`src/rtl/m_imem_loader_pkg.sv`:
```
// Shared state encoding and length-field width for the instruction-memory loader.
// Optional checksum state is present only when M_IMEM_LOADER_CSUM_EN is defined.
package m_imem_loader_pkg;

  localparam int LEN_W   = 16;
  localparam int STATE_W = 3;

  typedef enum logic [STATE_W-1:0] {
    S_LEN0  = 3'd0,
    S_LEN1  = 3'd1,
    S_DATA  = 3'd2,
    S_WRITE = 3'd3,
`ifdef M_IMEM_LOADER_CSUM_EN
    S_CSUM  = 3'd4,
`endif
    S_DONE  = 3'd5,
    S_ERR   = 3'd6
  } state_t;

  // Word index to byte address; low two bits are always zero.
  function automatic logic [31:0] word_addr(input logic [LEN_W-1:0] idx);
    return {{(30-LEN_W){1'b0}}, idx, 2'b00};
  endfunction

endpackage

```
`src/rtl/m_imem_loader_if.sv`:
```
// Byte-stream input and instruction-memory write port of the loader.
// master = byte source / memory side, slave = loader.
interface m_imem_loader_if;

  logic        w_rx_valid;
  logic [7:0]  w_rx_data;
  logic        w_rx_ready;
  logic        w_we;
  logic [31:0] w_waddr;
  logic [31:0] w_wdata;

  modport master (
    output w_rx_valid, w_rx_data,
    input  w_rx_ready, w_we, w_waddr, w_wdata
  );

  modport slave (
    input  w_rx_valid, w_rx_data,
    output w_rx_ready, w_we, w_waddr, w_wdata
  );

endinterface

```
`src/rtl/m_imem_loader_word_asm.sv`:
```
// Little-endian word assembler: shifts bytes in from the top, first byte ends in [7:0].
// full is high for one cycle after the 4th byte, while the complete word sits in the register.
module m_word_asm (
  input  logic        w_clk,
  input  logic        w_rst,
  input  logic        byte_vld,
  input  logic [7:0]  byte_dat,
  output logic [31:0] word,
  output logic        last,
  output logic        full
);

  logic [1:0]  cnt_q;
  logic [31:0] sr_q;
  logic        full_q;

  always_ff @(posedge w_clk) begin
    if (w_rst) begin
      cnt_q  <= 2'd0;
      sr_q   <= 32'd0;
      full_q <= 1'b0;
    end else begin
      full_q <= byte_vld && (cnt_q == 2'd3);
      if (byte_vld) begin
        sr_q  <= {byte_dat, sr_q[31:8]};
        cnt_q <= cnt_q + 2'd1;
      end
    end
  end

  assign word = sr_q;
  assign last = (cnt_q == 2'd3);
  assign full = full_q;

endmodule

```
`src/rtl/m_imem_loader.sv`:
```
// Boot loader: LEN_LO, LEN_HI, then 4N little-endian payload bytes written as N words from address 0.
// Write fires the cycle after each 4th byte, when w_rx_ready is low; M_IMEM_LOADER_CSUM_EN adds an XOR checksum byte.
module m_imem_loader
  import m_imem_loader_pkg::*;
#(
  parameter int IMEM_WORDS = 1024
) (
  input  logic             w_clk,
  input  logic             w_rst,
  m_imem_loader_if.slave   bus,
  output logic             w_busy,
  output logic             w_done,
  output logic             w_err
);

  localparam logic [31:0] MAX_WORDS = 32'(IMEM_WORDS);
`ifdef M_IMEM_LOADER_CSUM_EN
  localparam state_t S_TAIL = S_CSUM;
`else
  localparam state_t S_TAIL = S_DONE;
`endif

  state_t            state_q, state_nxt;
  logic              rx_ready;
  logic [LEN_W-1:0]  len_q;
  logic [LEN_W-1:0]  len_in;
  logic [LEN_W-1:0]  idx_q;
  logic [LEN_W-1:0]  idx_nxt;
  logic [31:0]       waddr_q;
  logic [31:0]       wdata_q;
  logic              asm_vld;
  logic              asm_last;
  logic              asm_full;
  logic [31:0]       asm_word;
`ifdef M_IMEM_LOADER_CSUM_EN
  logic [7:0]        csum_q;
`endif

  assign len_in  = {bus.w_rx_data, len_q[7:0]};
  assign idx_nxt = idx_q + LEN_W'(1);
  assign asm_vld = (state_q == S_DATA) && bus.w_rx_valid;

  m_word_asm u_word_asm (
    .w_clk    (w_clk),
    .w_rst    (w_rst),
    .byte_vld (asm_vld),
    .byte_dat (bus.w_rx_data),
    .word     (asm_word),
    .last     (asm_last),
    .full     (asm_full)
  );

  // Every state that takes a byte has rx_ready high, so w_rx_valid alone means "accepted" there.
  always_comb begin
    state_nxt = state_q;
    rx_ready  = 1'b0;
    unique case (state_q)
      S_LEN0: begin
        rx_ready = 1'b1;
        if (bus.w_rx_valid) state_nxt = S_LEN1;
      end
      S_LEN1: begin
        rx_ready = 1'b1;
        if (bus.w_rx_valid) begin
          if (len_in == '0)
            state_nxt = S_TAIL;
          else if ({{(32-LEN_W){1'b0}}, len_in} > MAX_WORDS)
            state_nxt = S_ERR;
          else
            state_nxt = S_DATA;
        end
      end
      S_DATA: begin
        rx_ready = 1'b1;
        if (asm_vld && asm_last) state_nxt = S_WRITE;
      end
      S_WRITE: begin
        state_nxt = (idx_nxt == len_q) ? S_TAIL : S_DATA;
      end
`ifdef M_IMEM_LOADER_CSUM_EN
      S_CSUM: begin
        rx_ready = 1'b1;
        if (bus.w_rx_valid) state_nxt = (bus.w_rx_data == csum_q) ? S_DONE : S_ERR;
      end
`endif
      default: begin
        state_nxt = state_q;
      end
    endcase
  end

  always_ff @(posedge w_clk) begin
    if (w_rst) begin
      state_q <= S_LEN0;
      len_q   <= '0;
      idx_q   <= '0;
      waddr_q <= 32'd0;
      wdata_q <= 32'd0;
`ifdef M_IMEM_LOADER_CSUM_EN
      csum_q  <= 8'd0;
`endif
    end else begin
      state_q <= state_nxt;
      if ((state_q == S_LEN0) && bus.w_rx_valid) len_q[7:0] <= bus.w_rx_data;
      if ((state_q == S_LEN1) && bus.w_rx_valid) len_q      <= len_in;
      if (asm_vld && asm_last)                   waddr_q    <= word_addr(idx_q);
      if (asm_full)                              wdata_q    <= asm_word;
      if (state_q == S_WRITE)                    idx_q      <= idx_nxt;
`ifdef M_IMEM_LOADER_CSUM_EN
      if (asm_vld)                               csum_q     <= csum_q ^ bus.w_rx_data;
`endif
    end
  end

  // During the write cycle the word is read straight from the assembler; afterwards the held copy.
  assign bus.w_rx_ready = rx_ready;
  assign bus.w_we       = (state_q == S_WRITE);
  assign bus.w_waddr    = waddr_q;
  assign bus.w_wdata    = asm_full ? asm_word : wdata_q;

  assign w_done = (state_q == S_DONE);
  assign w_err  = (state_q == S_ERR);
  assign w_busy = !(w_done || w_err);

endmodule

```
`src/flat_wrapper.sv`:
```
// flat-port wrapper written by rule: the top's interface ports become plain ports
module m_imem_loader_flat import m_imem_loader_pkg::*;
#(
  parameter int IMEM_WORDS = 1024
)
  (w_clk, w_rst, w_busy, w_done, w_err, bus_w_rx_valid, bus_w_rx_data, bus_w_rx_ready, bus_w_we, bus_w_waddr, bus_w_wdata);
  m_imem_loader_if bus_i ();
  input  logic w_clk;
  input  logic w_rst;
  output logic w_busy;
  output logic w_done;
  output logic w_err;
  input wire logic [$bits(bus_i.w_rx_valid)-1:0] bus_w_rx_valid;
  input wire logic [$bits(bus_i.w_rx_data)-1:0] bus_w_rx_data;
  output wire logic [$bits(bus_i.w_rx_ready)-1:0] bus_w_rx_ready;
  output wire logic [$bits(bus_i.w_we)-1:0] bus_w_we;
  output wire logic [$bits(bus_i.w_waddr)-1:0] bus_w_waddr;
  output wire logic [$bits(bus_i.w_wdata)-1:0] bus_w_wdata;
  assign bus_i.w_rx_valid = bus_w_rx_valid;
  assign bus_i.w_rx_data = bus_w_rx_data;
  assign bus_w_rx_ready = bus_i.w_rx_ready;
  assign bus_w_we = bus_i.w_we;
  assign bus_w_waddr = bus_i.w_waddr;
  assign bus_w_wdata = bus_i.w_wdata;
  m_imem_loader #(.IMEM_WORDS(IMEM_WORDS)) u_core (.w_clk(w_clk), .w_rst(w_rst), .bus(bus_i), .w_busy(w_busy), .w_done(w_done), .w_err(w_err));
endmodule
```
`config.mk`:
```
export PLATFORM = ihp-sg13g2
export DESIGN_NAME = m_imem_loader_flat
export DESIGN_NICKNAME = d
export VERILOG_FILES = /design/src/rtl/m_imem_loader_pkg.sv /design/src/rtl/m_imem_loader_if.sv /design/src/rtl/m_imem_loader_word_asm.sv /design/src/rtl/m_imem_loader.sv /design/src/flat_wrapper.sv
export SDC_FILE = /design/constraint.sdc
export NUM_CORES = 1
export LEC_CHECK = 0
export ABC_AREA = 1
export BUFFER_PORTS_ARGS = -buffer_cell sg13g2_buf_4
export CORE_ASPECT_RATIO = 1.25
export CORE_MARGIN = 25
export CORE_UTILIZATION = 55
export DETAILED_ROUTE_END_ITERATION = 8
export GPL_TIMING_DRIVEN = 0
export PLACE_DENSITY = 0.9
export SYNTH_ARGS = -nofsm -noshare
export SYNTH_HDL_FRONTEND = slang
export SYNTH_SLANG_ARGS = --single-unit
```
`constraint.sdc`:
```
create_clock -name w_clk -period 2.04 [get_ports w_clk]
set_input_delay 0.102 -clock w_clk [delete_from_list [all_inputs] [get_ports w_clk]]
set_output_delay 0.102 -clock w_clk [all_outputs]
set_load 0.01 [all_outputs]
```
# Yosys cells after proc, flatten, opt, wreduce, memory -nomap -nowiden
# Index checks and enable logic that the tools add are counted.
[word_totals]
input_bits = 11
out_inout_bits = 69
register_bits = 118
word_cells = 44
[classes]
eq_ne = 10
muxes = 9
bitwise = 1
addsub = 2
n_lt_le_gt_ge = 1
reduce_logical = 12
[ops]
columns = ["cell", "n"]
rows = [
  ["$mux W32", 1],
  ["$mux W3", 6],
  ["$add A16 B1 Y16 const B", 1],
  ["$eq A16 B16 Y1", 1],
  ["$gt A16 B11 Y1 const B", 1],
  ["$logic_not A16 Y1", 1],
  ["$pmux W3 S4", 1],
  ["$eq A3 B2 Y1 const B", 2],
  ["$eq A3 B3 Y1 const B", 2],
  ["$ne A2 B2 Y1 const B", 3],
  ["$logic_and A1 B1 Y1", 4],
  ["$reduce_and A4 Y1", 1],
  ["$reduce_bool A4 Y1", 1],
  ["$eq A3 B1 Y1 const B", 1],
  ["$logic_not A3 Y1", 1],
  ["$reduce_or A3 Y1", 1],
  ["$add A2 B1 Y2 const B", 1],
  ["$eq A2 B2 Y1 const B", 1],
  ["$reduce_and A2 Y1", 1],
  ["$logic_not A1 Y1", 1],
  ["$logic_or A1 B1 Y1", 1],
  ["$mux W1", 1],
  ["$not A1 Y1", 1],
]

# Logic depth before layout (Yosys ltp)
# Gate-level depths: netlist of the first run.
[depth]
ltp_word = 5
depth_mapped = 21
depth_no_buf = 21

# Modules after synthesis
# Synthesis of the first run repeated with hierarchy kept, for this count alone.
[unflattened]
cells_unflattened = 678
area_unflattened_um2 = 11051.5
[modules_own_cells]
columns = ["mod", "area_each_um2", "seq_area_each_um2", "cells_per_inst", "n_inst"]
rows = [
  ["m_imem_loader", 7723.9, 4066.1, 523, 1],
  ["m_word_asm", 3327.6, 1714.6, 155, 1],
]

# Worst setup path after synthesis of the first run
# Ideal clock, no wire load.
[synth_path]
kind = "reg-to-reg"
startpoint = "register u_core.idx_q[0]"
endpoint = "register u_core.state_q[1]"
n_path_buf = 0
setup_slack_ns = 0.328
setup_time_ns = 0.120
stages_incl_launch_ff = 14
synth_period_minus_slack_ns = 1.712
arrival_ns = 1.592
required_ns = 1.920
path_cell_list = "dfrbpq_1 nand3_1 nor3_2 nand4_1 nor3_2 nand4_1 xnor2_1 xnor2_1 nor2_2 nand3_1 nand2_1 nand3_1 nor2_2 nor2_1"
[synth_via]
elab_chain_cells = 4
[synth_rtl]
columns = ["element", "line_no", "source"]
rows = [
  ["start: declaration", "m_imem_loader.sv:27", "logic [LEN_W-1:0] idx_q;"],
  ["start signal: assignment", "m_imem_loader.sv:108", "if (state_q == S_WRITE) idx_q <= idx_nxt;"],
  ["$add A16 B1 Y16", "m_imem_loader.sv:40", "assign idx_nxt = idx_q + LEN_W'(1);"],
  ["$eq A16 B16 Y1", "m_imem_loader.sv:78", "state_nxt = (idx_nxt == len_q) ? S_TAIL : S_DATA;"],
  ["$mux W3", "m_imem_loader.sv:78", ""],
  ["$pmux W3 S4", "m_imem_loader.sv:57", "unique case (state_q)"],
  ["end signal: assignment", "m_imem_loader.sv:103", "state_q <= state_nxt;"],
  ["end: declaration", "m_imem_loader.sv:23", "state_t state_q, state_nxt;"],
]
# Every way passes these cells.
# A chain may end at the register's enable or synchronous reset.

# Worst setup path after layout of the first run
[layout_path]
startpoint = "register u_core.idx_q[3]"
endpoint = "register u_core.state_q[0]"
# Same word-level chain as after synthesis.

==> results_tabular.tex, run 1 <==
\begin{tabular}{lr}
\hline
Metric & Value \\
\hline
\multicolumn{2}{l}{\textbf{Layout}} \\
\quad Number of inserted diodes & 0 \\
\quad Final Core Density & 77.53\% \\
\quad Layout Nets & 1001 \\
\quad Area overhead of the layout relative to synthesis & 38.83\% \\
\quad Share of layout cells above drive strength 1 & 13.53\% \\
\multicolumn{2}{l}{\textbf{Logic synthesis}} \\
\quad Share of the yosys chip area belonging to registers & 56.15\% \\
\quad Count of mapped cells out of synthesis & 682 \\
\quad Synth warn & 1 \\
\quad Number of distinct standard cells referenced by the synthesized netlist & 22 \\
\quad Leading post-synthesis cells by cell area & sg13g2\_dfrbpq\_1 (56\%), sg13g2\_nor2\_1 (8.2\%), sg13g2\_o21ai\_1 (7.3\%), sg13g2\_a21oi\_1 (6.1\%), sg13g2\_inv\_1 (4.8\%) \\
\quad FF+latch count, synth & 118 \\
\quad Area leader, netlist & sg13g2\_dfrbpq\_1 \\
\quad Portion of synthesized cell area occupied by the leading cell type & 56.15\% \\
\quad Post-synth top flop & sg13g2\_dfrbpq\_1 \\
\quad Synth Area per Inst & 15.10 sq um \\
\quad Most common cell in the netlist & sg13g2\_dfrbpq\_1 \\
\quad Most used standard cells in the synthesized netlist & sg13g2\_dfrbpq\_1 (118), sg13g2\_nor2\_1 (117), sg13g2\_inv\_1 (91), sg13g2\_o21ai\_1 (83), sg13g2\_a21oi\_1 (69) \\
\quad Post-synthesis instance area & 10290 sq um \\
\multicolumn{2}{l}{\textbf{Setup path}} \\
\quad Kind of capture point of the worst setup path & flop \\
\quad Register-to-register path setup slack & -0.09 ns \\
\quad Buffer and inverter count on the worst path & 4 \\
\quad Worst endpoint data arrival time & 2.36 ns \\
\quad Delay-heaviest family, CP & simple AND/OR/NAND/NOR gates \\
\quad CP required & 2.27 ns \\
\quad Kind of critical path & reg -> reg \\
\quad Cell-by-cell listing of the critical path & inv\_2 > nor3\_2 > nand4\_1 > buf\_2 > nor3\_2 > nand4\_1 > buf\_2 > buf\_1 > nor2\_1 > nand3\_1 > nand2\_1 > nand3\_1 > nand2\_1 > nand3\_1 > nand2\_1 > nand3\_1 > a21oi\_1 \\
\quad Cell repeated most along the worst path & sg13g2\_nand3\_1 \\
\quad Cell with the largest stage delay on the worst path & sg13g2\_dfrbpq\_1 \\
\quad Peak fanout along the critical path & 5 \\
\quad Kind of launch point of the worst setup path & flop \\
\quad Largest stage delay on the critical path & 0.25 ns \\
\multicolumn{2}{l}{\textbf{Outcome}} \\
\quad Outcome & finished with violations \\
\quad Failing checks & max-fanout violations, negative setup slack \\
\multicolumn{2}{l}{\textbf{Route}} \\
\quad Routed wire per std cell & 25.08 um \\
\quad Number of vias per cell after detailed routing & 5.847 \\
\quad Via count & 5835 \\
\quad Final Routed Wirelength & 25.03 mm \\
\quad Number of optimization iterations in the first detailed-route pass & 5 \\
\quad \# DRC & 0 \\
\quad Initial detailed-routing violation count & 510 \\
\quad Post-route antenna net violation count & 0 \\
\multicolumn{2}{l}{\textbf{Global routing}} \\
\quad Antenna violations before repair & 0 \\
\quad Wire length of the first global-routing pass & 37.03 mm \\
\quad Maximum number of pins on one net before global-route repair & 17 \\
\quad Via count of the first global-routing pass & 5375 \\
\quad Global-route congestion overflow total & 0 \\
\quad Combined global-route utilization of all metal layers & 9.302\% \\
\multicolumn{2}{l}{\textbf{STA}} \\
\quad Number of setup violations in the final report & 3 \\
\quad Final Skew & 0.01021 ns \\
\quad Max-fanout violation count & 1 \\
\quad Slew margin rel. & 88.72\% \\
\quad Crit path time final & 2.131 ns \\
\quad Transition at the pin with the smallest max-transition slack & 0.2829 ns \\
\quad Worst-case setup margin in the final layout & -0.09068 ns \\
\quad Number of hold-slack violations in the final timing report & 0 \\
\quad Final cycle utilization of the critical path & 104.4\% \\
\quad Sum of negative setup slack & -0.1756 ns \\
\quad Fmax & 469.3 MHz \\
\quad Tightest hold margin & 0.09539 ns \\
\quad Unrepaired setup endpoints after global routing & true \\
\quad Max-slew violation count & 0 \\
\multicolumn{2}{l}{\textbf{Floorplan}} \\
\quad Number of cell rows & 40 \\
\quad Chip height & 203.0 um \\
\quad Area of the die & 34980 sq um \\
\quad \# IOs & 80 \\
\quad Initial standard-cell utilization of the core & 55.85\% \\
\quad DIE WIDTH & 172.4 um \\
\quad Placeable core region & 18430 sq um \\
\quad Tap Cells & 0 \\
\multicolumn{2}{l}{\textbf{Power and ir drop}} \\
\quad Leakage power summed over all cells & 388.9 nW \\
\quad Maximum ir drop on the vdd rail & 0.006235 V \\
\quad Pwr Total & 8.009 mW \\
\quad Pwr Density & 560.4 nW/um\^{}2 \\
\multicolumn{2}{l}{\textbf{Place}} \\
\quad Placer congestion estimate & 0.5311 \\
\quad Number of port buffers & 62 \\
\quad Detailed-placement wirelength estimate & 15.58 mm \\
\multicolumn{2}{l}{\textbf{Job}} \\
\quad Maximum Capacitance Violations & 0 \\
\multicolumn{2}{l}{\textbf{Clock tree}} \\
\quad Root buffer cell & sg13g2\_buf\_8 \\
\quad Maximum buffer depth of the clock tree & 3 \\
\quad TritonCTS Sinks & 118 \\
\quad TritonCTS clock tree & done \\
\quad Latest clock arrival within the worst-skew pair & 0.37 ns \\
\quad Number of buffers added by the clock tree synthesis step & 49 \\
\quad CTS H-Tree Depth & 5 \\
\quad Worst-path clk slew & 0.02 ns \\
\multicolumn{2}{l}{\textbf{Hold path}} \\
\quad Worst hold path class & in -> reg \\
\hline
\end{tabular}
cell families after synthesis:
| group | share of synthesized area [%] |
|---|---|
| flops | 56.15 |
| other cells | 0.1410 |
| xor+xnor | 2.256 |
| buf+inv | 8.548 |
| simple gates | 19.26 |
| compound gates | 13.64 |
worst reg2reg max path: cells and delay by family, from the launching register on:
| family | cells | stage delay [ns] |
|---|---|---|
| compound gates | 1 | 0.11 |
| buf+inv | 4 | 0.44 |
| simple gates | 12 | 1.20 |
| flops | 1 | 0.25 |
registers in the layout (all words and copies together), names as in the netlist:
signal                   cells
u_core.u_word_asm.word      32
u_core.wdata_q              32
u_core.bus.w_waddr          16
u_core.idx_q                16
u_core.len_q                16
u_core.state_q               3
u_core.u_word_asm.cnt_q      2
u_core.u_word_asm.full       1
layout make-up:
| type | instances | area, sq um |
|---|---|---|
| fillers | 663 | 4142 |
| flip-flops and latches | 118 | 5786 |
| multi-input cells | 418 | 3638 |
| repair buffers | 125 | 1455 |
| clock inverters | 10 | 54.43 |
| tie cells | 134 | 972.5 |
| inverters | 92 | 504.4 |
| plain buffers | 52 | 377.4 |
| clock buffers | 49 | 1504 |
per-stage QoR:
step / instance area (sq um) / std cells / setup WS (ns)
final: 14290 / 998 / -0.09068
after global routing: 14290 / 998 / -0.2355
after CTS: 14130 / 980 / 0.01412
after detailed placement: 12380 / 907 / -0.01738
after global placement: 12150 / 876 / 0.04029
after floorplan: 11250 / 814 / 0.3281
where the power goes:
group / internal [mW] / total, mW / switching [mW]
sequential: 3.59 / 3.76 / 0.168
combinational: 0.322 / 0.956 / 0.635
clock: 2.34 / 3.29 / 0.956
routing by layer:
metal / track usage (%) / routed length, um
Metal5: 0 / 0
Metal2: 24.95 / 12870
Metal4: 0.5535 / 2460
Metal3: 12.93 / 9701
final timing paths:
path / startpoint / end / cells after the start
worst max-delay path: u_core.idx_q[3] / u_core.state_q[0] / 17
worst max register to register: u_core.idx_q[3] / u_core.state_q[0] / 17
worst min register to register: u_core.u_word_asm.word[0] / u_core.u_word_asm.word[0] / 2
worst min-delay path: bus_w_rx_valid / u_core.state_q[1] / 5
cells in the final DEF (no fill, tap or decap), types with 3 or more instances in the layout:
cell type,synthesis,layout
sg13g2_nand2_1,62,60
sg13g2_nor3_1,33,33
sg13g2_buf_1,52,100
sg13g2_nand3_1,16,16
sg13g2_a21oi_1,69,69
sg13g2_buf_4,0,63
sg13g2_tielo,1,16
sg13g2_inv_1,91,100
sg13g2_buf_8,0,33
sg13g2_nor2_2,2,5
sg13g2_nand2_2,1,3
sg13g2_o21ai_1,83,83
sg13g2_dfrbpq_1,118,115
sg13g2_xnor2_1,14,14
sg13g2_nand4_1,7,7
sg13g2_buf_2,0,5
sg13g2_dfrbpq_2,0,3
sg13g2_dlygate4sd3_1,0,9
sg13g2_buf_16,0,16
sg13g2_nor3_2,5,5
sg13g2_nor2_1,117,114
sg13g2_tiehi,1,118
what timing repair did:
action                                 4_1_cts  5_1_grt
gates resized for setup                      1       11
setup endpoints to repair                    4       11
pin swaps                                    1       13
setup buffers                                5       18
hold buffers                                 9        0
endpoints found under the hold margin       23        0
Note: power is estimated with default switching activity, not from simulation.
==> run 2: changes to the inputs <==
SETUP_SLACK_MARGIN = 0.1   (was unset)
==> results_tabular.tex, run 2 (synthesis results as in run 1) <==
\begin{tabular}{lr}
\hline
Metric & Value \\
\hline
\multicolumn{2}{l}{\textbf{Setup path}} \\
\quad RR Startpoint & u\_core.idx\_q[1] (was u\_core.idx\_q[3]) \\
\quad Critical Path Start & u\_core.idx\_q[1] (was u\_core.idx\_q[3]) \\
\quad Kind of capture point of the worst setup path & flop (unchanged) \\
\quad Worst endpoint data arrival time & 2.34 ns (was 2.36 ns) \\
\quad Peak fanout along the critical path & 4 (was 5) \\
\quad Largest stage delay on the critical path & 0.20 ns (was 0.25 ns) \\
\quad CP required & 2.26 ns (was 2.27 ns) \\
\quad Cell with the largest stage delay on the worst path & sg13g2\_dfrbpq\_2 (was sg13g2\_dfrbpq\_1) \\
\quad Cell repeated most along the worst path & sg13g2\_nand3\_1 (unchanged) \\
\quad Buffer and inverter count on the worst path & 1 (was 4) \\
\quad Cell-by-cell listing of the critical path & nand3\_1 > nor3\_2 > nand4\_1 > buf\_4 > nor3\_2 > xnor2\_1 > xnor2\_1 > nor2\_2 > nand3\_1 > nor2\_2 > nand3\_1 > nand2\_1 > nand3\_1 > a21oi\_1 (was inv\_2 > nor3\_2 > nand4\_1 > buf\_2 > nor3\_2 > nand4\_1 > buf\_2 > buf\_1 > nor2\_1 > nand3\_1 > nand2\_1 > nand3\_1 > nand2\_1 > nand3\_1 > nand2\_1 > nand3\_1 > a21oi\_1) \\
\quad Kind of critical path & reg -> reg (unchanged) \\
\quad Kind of launch point of the worst setup path & flop (unchanged) \\
\quad Delay-heaviest family, CP & simple AND/OR/NAND/NOR gates (unchanged) \\
\multicolumn{2}{l}{\textbf{STA}} \\
\quad Slew margin rel. & 89.27\% (was 88.72\%) \\
\quad Worst-case setup margin in the final layout & -0.08641 ns (was -0.09068 ns) \\
\quad Max-slew violation count & 0 (unchanged) \\
\quad Unrepaired setup endpoints after global routing & true (unchanged) \\
\quad Transition at the pin with the smallest max-transition slack & 0.2690 ns (was 0.2829 ns) \\
\quad Crit path time final & 2.126 ns (was 2.131 ns) \\
\quad Number of hold-slack violations in the final timing report & 0 (unchanged) \\
\quad Number of setup violations in the final report & 3 (unchanged) \\
\quad Final Skew & 0.04150 ns (was 0.01021 ns) \\
\quad Max-fanout violation count & 1 (unchanged) \\
\quad Final cycle utilization of the critical path & 104.2\% (was 104.4\%) \\
\quad Fmax & 470.3 MHz (was 469.3 MHz) \\
\multicolumn{2}{l}{\textbf{Layout}} \\
\quad Share of layout cells above drive strength 1 & 14.44\% (was 13.53\%) \\
\quad Number of fill cells & 665 (was 663) \\
\quad Layout Nets & 993 (was 1001) \\
\quad Top library cells by usage in the layout, fill and taps aside & sg13g2\_tiehi (118), sg13g2\_dfrbpq\_1 (114), sg13g2\_nor2\_1 (112), sg13g2\_inv\_1 (99), sg13g2\_buf\_1 (92) (was sg13g2\_tiehi (118), sg13g2\_dfrbpq\_1 (115), sg13g2\_nor2\_1 (114), sg13g2\_inv\_1 (100), sg13g2\_buf\_1 (100)) \\
\quad Most common cell after layout, fill and taps aside & sg13g2\_tiehi (unchanged) \\
\quad Finished Layout Cells & 990 (was 998) \\
\quad Area overhead of the layout relative to synthesis & 38.56\% (was 38.83\%) \\
\quad Number of inserted diodes & 0 (unchanged) \\
\multicolumn{2}{l}{\textbf{Route}} \\
\quad Uppermost layer routed & Metal5 (was Metal4) \\
\quad Post-route antenna net violation count & 0 (unchanged) \\
\quad Via count & 5674 (was 5835) \\
\quad Number of optimization iterations in the first detailed-route pass & 4 (was 5) \\
\quad Final Routed Wirelength & 24.85 mm (was 25.03 mm) \\
\quad Routed wire per std cell & 25.10 um (was 25.08 um) \\
\quad Initial detailed-routing violation count & 497 (was 510) \\
\quad Metal4 layer wire length in the routed design & 2.110 mm (was 2.460 mm) \\
\quad \# DRC & 0 (unchanged) \\
\quad Number of vias per cell after detailed routing & 5.731 (was 5.847) \\
\quad Metal2 WL & 13.13 mm (was 12.87 mm) \\
\quad Routed wire length on Metal3 & 9.580 mm (was 9.701 mm) \\
\multicolumn{2}{l}{\textbf{Clock tree}} \\
\quad Latest clock arrival within the worst-skew pair & 0.39 ns (was 0.37 ns) \\
\quad CTS H-Tree Depth & 5 (unchanged) \\
\quad TritonCTS clock tree & done (unchanged) \\
\quad TritonCTS Sinks & 118 (unchanged) \\
\quad Maximum buffer depth of the clock tree & 3 (unchanged) \\
\quad Number of buffers added by the clock tree synthesis step & 49 (unchanged) \\
\quad Worst-path clk slew & 0.02 ns (about the same) \\
\quad Root buffer cell & sg13g2\_buf\_8 (unchanged) \\
\multicolumn{2}{l}{\textbf{Floorplan}} \\
\quad Initial standard-cell utilization of the core & 55.85\% (unchanged) \\
\quad Chip height & 203.0 um (unchanged) \\
\quad Placeable core region & 18430 sq um (unchanged) \\
\quad Number of cell rows & 40 (unchanged) \\
\quad \# IOs & 80 (unchanged) \\
\quad Tap Cells & 0 (unchanged) \\
\quad DIE WIDTH & 172.4 um (unchanged) \\
\quad Area of the die & 34980 sq um (unchanged) \\
\multicolumn{2}{l}{\textbf{Global routing}} \\
\quad Via count of the first global-routing pass & 5410 (was 5375) \\
\quad Antenna violations before repair & 0 (unchanged) \\
\quad Maximum number of pins on one net before global-route repair & 17 (unchanged) \\
\quad Global-route congestion overflow total & 0 (unchanged) \\
\quad Wire length of the first global-routing pass & 37.25 mm (was 37.03 mm) \\
\quad Combined global-route utilization of all metal layers & 9.359\% (was 9.302\%) \\
\multicolumn{2}{l}{\textbf{Power and ir drop}} \\
\quad Pwr Total & 8.013 mW (was 8.009 mW) \\
\quad Maximum ir drop on the vdd rail & 0.01178 V (was 0.006235 V) \\
\quad Leakage power summed over all cells & 389.4 nW (was 388.9 nW) \\
\quad Pwr Density & 561.7 nW/um\^{}2 (was 560.4 nW/um\^{}2) \\
\multicolumn{2}{l}{\textbf{Outcome}} \\
\quad Outcome & finished with violations (unchanged) \\
\quad Failing checks & max-fanout violations, negative setup slack (unchanged) \\
\multicolumn{2}{l}{\textbf{Place}} \\
\quad Detailed-placement wirelength estimate & 15.58 mm (unchanged) \\
\quad Placer congestion estimate & 0.5311 (unchanged) \\
\quad Number of port buffers & 62 (unchanged) \\
\quad Placed Cells incl. Taps & 907 (unchanged) \\
\multicolumn{2}{l}{\textbf{Hold path}} \\
\quad Startpoint of the worst hold path & bus\_w\_rx\_valid (unchanged) \\
\quad Worst hold path class & in -> reg (unchanged) \\
\multicolumn{2}{l}{\textbf{Job}} \\
\quad Maximum Capacitance Violations & 0 (unchanged) \\
\hline
\end{tabular}
## run 2: changes by cell type in the layout (fill, tap and decap cells not counted)
cell             change
sg13g2_buf_2         -1
sg13g2_inv_1         -1
sg13g2_inv_2         +1
sg13g2_dfrbpq_2      +1
sg13g2_nor2_1        -2
sg13g2_dfrbpq_1      -1
sg13g2_nor2_2        +2
sg13g2_nand2_2       +4
sg13g2_nand2_1       -4
sg13g2_buf_1         -8
sg13g2_buf_4         +1
## run 2: cell type report
class / instances / area, sq um / share of cell area [%]
Clock inverter: 10 / 54.43 / 0.3816
Buffer: 52 / 377.4 / 2.646
Timing Repair Buffer: 117 / 1403 / 9.832
Clock buffer: 49 / 1504 / 10.54
Multi-Input combinational cell: 418 / 3660 / 25.66
Tie cell: 134 / 972.5 / 6.818
Inverter: 92 / 506.2 / 3.549
Sequential cell: 118 / 5788 / 40.57
## run 2: what timing repair did
item                                    CTS  global route
setup buffers                             7             8
hold endpoints to repair                 23             0
resized for setup                         1            19
hold buffers                              9             0
endpoints found under the setup margin   11            12
pin swaps                                 2             9
## run 2: routing by layer
metal | vias to the layer above | global-route usage [%]
Metal1 | 2749 | -
Metal2 | 2612 | 25.34
Metal3 | 308 | 12.97
Metal4 | 5 | 0.3648
Metal5 | - | 0
## run 2: final timing paths
kind / to / slack [ns] / depth (start not counted)
worst max-delay path: u_core.state_q[0] / -0.09 / 14
worst min register to register: u_core.u_word_asm.word[0] / 0.29 / 2
worst max register to register: u_core.state_q[0] / -0.09 / 14
worst min-delay path: u_core.u_word_asm.cnt_q[1] / 0.08 / 5
## run 2: power by group
group	switching, mW	internal, mW	total (mW)
Combinational	0.634	0.325	0.959
Sequential	0.164	3.59	3.76
Clock	0.958	2.34	3.30
Total	1.76	6.26	8.01
## run 2: worst min-delay path, cell delays in order
cell            delay [ns]
sg13g2_buf_4          0.06
sg13g2_nand2_2        0.05
sg13g2_nor2_1         0.04
sg13g2_inv_1          0.06
sg13g2_a21oi_1        0.08
## run 2: through the flow
| stage | hold slack, ns | setup TNS (ns) | utilization [%] | worst slack [ns] | area, sq um |
|---|---|---|---|---|---|
| 3_3_place_gp | 0.2783 | 0 | 65.93 | 0.04029 | 12150 |
| 5_1_grt | 0.03583 | -0.7511 | 77.38 | -0.2647 | 14260 |
| 4_1_cts | 0.07802 | 0 | 76.78 | 0.04763 | 14150 |
| 3_5_place_dp | 0.2675 | -0.01940 | 67.15 | -0.01738 | 12380 |
| 6_report | 0.08176 | -0.1517 | 77.38 | -0.08641 | 14260 |
| 2_1_floorplan | 0.2421 | 0 | - | 0.3281 | 11250 |
==> run 3: changes to the inputs <==
ABC_AREA = 0   (was 1)
==> results_tabular.tex, run 3 <==
\begin{tabular}{lr}
\hline
Metric & Value \\
\hline
\multicolumn{2}{l}{\textbf{Outcome}} \\
\quad Outcome & finished with violations (unchanged) \\
\quad Failing checks & max-fanout violations (was max-fanout violations, negative setup slack) \\
\multicolumn{2}{l}{\textbf{Setup path}} \\
\quad Worst endpoint data arrival time & 2.04 ns (was 2.34 ns) \\
\quad Kind of launch point of the worst setup path & flop (unchanged) \\
\quad Delay-heaviest family, CP & simple AND/OR/NAND/NOR gates (unchanged) \\
\quad Buffer and inverter count on the worst path & 3 (was 1) \\
\quad Critical Path Start & u\_core.idx\_q[6] (was u\_core.idx\_q[1]) \\
\quad CP required & 2.26 ns (about the same) \\
\quad Cell repeated most along the worst path & sg13g2\_buf\_1 (was sg13g2\_nand3\_1) \\
\quad Cell-by-cell listing of the critical path & buf\_16 > buf\_1 > nand4\_1 > or4\_1 > buf\_1 > nor2\_1 > mux2\_1 > and3\_1 > a221oi\_1 (was nand3\_1 > nor3\_2 > nand4\_1 > buf\_4 > nor3\_2 > xnor2\_1 > xnor2\_1 > nor2\_2 > nand3\_1 > nor2\_2 > nand3\_1 > nand2\_1 > nand3\_1 > a21oi\_1) \\
\quad Critical R2R Capture & u\_core.state\_q[1] (was u\_core.state\_q[0]) \\
\quad Kind of capture point of the worst setup path & flop (unchanged) \\
\quad Register-to-register path setup slack & 0.21 ns (was -0.09 ns) \\
\quad Reg2reg path depth & 9 (was 14) \\
\quad Crit path capture & u\_core.state\_q[1] (was u\_core.state\_q[0]) \\
\quad Crit. path cell count & 9 (was 14) \\
\quad Largest stage delay on the critical path & 0.32 ns (was 0.20 ns) \\
\quad RR Startpoint & u\_core.idx\_q[6] (was u\_core.idx\_q[1]) \\
\quad Cell with the largest stage delay on the worst path & sg13g2\_nand4\_1 (was sg13g2\_dfrbpq\_2) \\
\quad Kind of critical path & reg -> reg (unchanged) \\
\quad Peak fanout along the critical path & 8 (was 4) \\
\multicolumn{2}{l}{\textbf{Global routing}} \\
\quad Maximum number of pins on one net before global-route repair & 17 (unchanged) \\
\quad Via count of the first global-routing pass & 5193 (was 5410) \\
\quad Wire length of the first global-routing pass & 36.81 mm (was 37.25 mm) \\
\quad Antenna violations before repair & 0 (unchanged) \\
\quad Global-route congestion overflow total & 0 (unchanged) \\
\quad Combined global-route utilization of all metal layers & 9.042\% (was 9.359\%) \\
\multicolumn{2}{l}{\textbf{STA}} \\
\quad Slew margin rel. & 79.36\% (was 89.27\%) \\
\quad Crit path time final & 1.828 ns (was 2.126 ns) \\
\quad Number of hold-slack violations in the final timing report & 0 (unchanged) \\
\quad Max-fanout violation count & 1 (unchanged) \\
\quad Final cycle utilization of the critical path & 89.59\% (was 104.2\%) \\
\quad Fmax & 547.2 MHz (was 470.3 MHz) \\
\quad Max-slew violation count & 0 (unchanged) \\
\quad Sum of negative setup slack & 0 ns (was -0.1517 ns) \\
\quad Transition at the pin with the smallest max-transition slack & 0.5176 ns (was 0.2690 ns) \\
\quad Tightest hold margin & 0.08904 ns (was 0.08176 ns) \\
\quad Final Skew & 0.007380 ns (was 0.04150 ns) \\
\quad Unrepaired setup endpoints after global routing & false (was true) \\
\quad Number of setup violations in the final report & 0 (was 3) \\
\multicolumn{2}{l}{\textbf{Logic synthesis}} \\
\quad Portion of synthesized cell area occupied by the leading cell type & 54.49\% (was 56.15\%) \\
\quad Synth warn & 1 (unchanged) \\
\quad Count of mapped cells out of synthesis & 607 (was 682) \\
\quad Most used standard cells in the synthesized netlist & sg13g2\_dfrbpq\_1 (118), sg13g2\_nand2\_1 (114), sg13g2\_a21oi\_1 (53), sg13g2\_buf\_1 (46), sg13g2\_and2\_1 (37) (was sg13g2\_dfrbpq\_1 (118), sg13g2\_nor2\_1 (117), sg13g2\_inv\_1 (91), sg13g2\_o21ai\_1 (83), sg13g2\_a21oi\_1 (69)) \\
\quad Most common cell in the netlist & sg13g2\_dfrbpq\_1 (unchanged) \\
\quad Share of the yosys chip area belonging to registers & 54.49\% (was 56.15\%) \\
\quad Number of distinct standard cells referenced by the synthesized netlist & 36 (was 22) \\
\quad Post-synthesis instance area & 10610 sq um (was 10290 sq um) \\
\quad Area leader, netlist & sg13g2\_dfrbpq\_1 (unchanged) \\
\quad Synth Area per Inst & 17.48 sq um (was 15.10 sq um) \\
\quad Leading post-synthesis cells by cell area & sg13g2\_dfrbpq\_1 (54\%), sg13g2\_nand2\_1 (7.8\%), sg13g2\_mux2\_1 (6.0\%), sg13g2\_a21oi\_1 (4.5\%), sg13g2\_and2\_1 (3.2\%) (was sg13g2\_dfrbpq\_1 (56\%), sg13g2\_nor2\_1 (8.2\%), sg13g2\_o21ai\_1 (7.3\%), sg13g2\_a21oi\_1 (6.1\%), sg13g2\_inv\_1 (4.8\%)) \\
\quad FF+latch count, synth & 118 (unchanged) \\
\quad Post-synth top flop & sg13g2\_dfrbpq\_1 (unchanged) \\
\multicolumn{2}{l}{\textbf{Floorplan}} \\
\quad Chip height & 205.3 um (was 203.0 um) \\
\quad Number of cell rows & 40 (unchanged) \\
\quad Placeable core region & 18650 sq um (was 18430 sq um) \\
\quad Initial standard-cell utilization of the core & 56.88\% (was 55.85\%) \\
\quad Area of the die & 35760 sq um (was 34980 sq um) \\
\quad \# IOs & 80 (unchanged) \\
\quad DIE WIDTH & 174.2 um (was 172.4 um) \\
\quad Tap Cells & 0 (unchanged) \\
\multicolumn{2}{l}{\textbf{Layout}} \\
\quad Area overhead of the layout relative to synthesis & 35.49\% (was 38.56\%) \\
\quad Top library cells by usage in the layout, fill and taps aside & sg13g2\_dfrbpq\_1 (118), sg13g2\_tiehi (118), sg13g2\_nand2\_1 (114), sg13g2\_buf\_1 (72), sg13g2\_buf\_4 (67) (was sg13g2\_tiehi (118), sg13g2\_dfrbpq\_1 (114), sg13g2\_nor2\_1 (112), sg13g2\_inv\_1 (99), sg13g2\_buf\_1 (92)) \\
\quad Number of fill cells & 674 (was 665) \\
\quad Layout Nets & 900 (was 993) \\
\quad Number of inserted diodes & 0 (unchanged) \\
\quad Share of layout cells above drive strength 1 & 14.83\% (was 14.44\%) \\
\multicolumn{2}{l}{\textbf{Job}} \\
\quad Maximum Capacitance Violations & 0 (unchanged) \\
\multicolumn{2}{l}{\textbf{Place}} \\
\quad Detailed-placement wirelength estimate & 16.57 mm (was 15.58 mm) \\
\quad Number of port buffers & 62 (unchanged) \\
\quad Placer congestion estimate & 0.5266 (was 0.5311) \\
\multicolumn{2}{l}{\textbf{Route}} \\
\quad \# DRC & 0 (unchanged) \\
\quad Initial detailed-routing violation count & 389 (was 497) \\
\quad Post-route antenna net violation count & 0 (unchanged) \\
\quad Final Routed Wirelength & 24.07 mm (was 24.85 mm) \\
\quad Routed wire per std cell & 26.83 um (was 25.10 um) \\
\quad Via count & 5281 (was 5674) \\
\quad Number of vias per cell after detailed routing & 5.887 (was 5.731) \\
\quad Number of optimization iterations in the first detailed-route pass & 5 (was 4) \\
\multicolumn{2}{l}{\textbf{Clock tree}} \\
\quad TritonCTS Sinks & 118 (unchanged) \\
\quad TritonCTS clock tree & done (unchanged) \\
\quad Worst-path clk slew & 0.02 ns (about the same) \\
\quad CTS H-Tree Depth & 5 (unchanged) \\
\quad Number of buffers added by the clock tree synthesis step & 49 (unchanged) \\
\quad Latest clock arrival within the worst-skew pair & 0.36 ns (was 0.39 ns) \\
\quad Maximum buffer depth of the clock tree & 3 (unchanged) \\
\quad Root buffer cell & sg13g2\_buf\_8 (unchanged) \\
\multicolumn{2}{l}{\textbf{Power and ir drop}} \\
\quad Maximum ir drop on the vdd rail & 0.005371 V (was 0.01178 V) \\
\quad Leakage power summed over all cells & 399.3 nW (was 389.4 nW) \\
\quad Pwr Density & 466.8 nW/um\^{}2 (was 561.7 nW/um\^{}2) \\
\multicolumn{2}{l}{\textbf{Hold path}} \\
\quad Worst hold path class & in -> reg (unchanged) \\
\hline
\end{tabular}
## run 3: cell types whose count changed after synthesis, sizes merged, moves of 35 or more
cell   before  now
nor2      119   35
o21ai      83    9
inv        92   26
mux2        0   35
nand2      63  114
and2        0   37
## run 3: metal layers
layer   vias up  global-route usage, %  wire (um)
Metal1     2535                      -          -
Metal2     2440                  24.84      12910
Metal3      306                  11.90       9000
Metal4        0                  1.095       2160
Metal5        -                      0          0
## run 3: final cells by class
| class | count | area, sq um | area share [%] |
|---|---|---|---|
| plain buffers | 60 | 647.7 | 4.506 |
| clock buffers | 49 | 1504 | 10.46 |
| clock inverters | 10 | 54.43 | 0.3787 |
| inverters | 26 | 143.3 | 0.9972 |
| multi-input cells | 401 | 4024 | 28.00 |
| flip-flops and latches | 118 | 5781 | 40.22 |
| tie cells | 134 | 972.5 | 6.766 |
| repair buffers | 99 | 1246 | 8.672 |
## run 3: worst register-to-register path: stages (launching register included)
cell,delay [ns]
sg13g2_dfrbpq_1,0.21
sg13g2_buf_16,0.09
sg13g2_buf_1,0.16
sg13g2_nand4_1,0.32
sg13g2_or4_1,0.29
sg13g2_buf_1,0.09
sg13g2_nor2_1,0.09
sg13g2_mux2_1,0.21
sg13g2_and3_1,0.11
sg13g2_a221oi_1,0.12
## run 3: worst min-delay path by stage
stage / start / depth (start not counted) / slack, ns / end
CTS: bus_w_rx_valid / 5 / 0.05 / u_core.state_q[0]
global placement: u_core.u_word_asm.word[1] / 2 / 0.29 / u_core.u_word_asm.word[1]
finish: bus_w_rx_valid / 5 / 0.09 / u_core.state_q[0]
floorplan: bus_w_rx_data[0] / 2 / 0.21 / u_core.len_q[0]
detailed placement: u_core.u_word_asm.word[0] / 2 / 0.29 / u_core.u_word_asm.word[0]
global route: bus_w_rx_valid / 5 / 0.06 / u_core.state_q[0]
## run 3: per-stage QoR
step	total power, mW	utilization, %	setup WS, ns	area [sq um]	std cells
after floorplan	3.358	-	0.6541	11570	739
after global placement	3.411	66.84	0.3653	12470	801
after detailed placement	3.433	67.85	0.09076	12660	827
after CTS	6.700	76.96	0.1688	14350	895
after global routing	6.860	77.06	0.07927	14370	897
final	6.709	77.06	0.2124	14370	897
## run 3: cells by family (layout without fill, tap and decap cells)
family	Yosys count	after routing	share of synthesized area [%]
buffers and inverters	86	244	7.440
other	2	134	0.1368
multiplexers	35	35	5.986
XOR/XNOR	30	30	4.105
AO/OA/AOI/OAI	86	86	7.981
flip-flops	118	118	54.49
AND/OR/NAND/NOR	250	250	19.86
## run 3: repair_timing
action	in CTS	in global routing
setup endpoints to repair	1	7
pin swaps	1	2
endpoints found under the hold margin	24	0
setup buffers	1	2
gates resized for setup	0	3
hold buffers	8	0
## run 3: report_power, final
part / internal (mW) / total [mW] / switching [mW]
clock: 2.33 / 3.26 / 0.928
sequential: 3.18 / 3.19 / 0.0181
combinational: 0.0860 / 0.253 / 0.167
total: 5.60 / 6.71 / 1.11
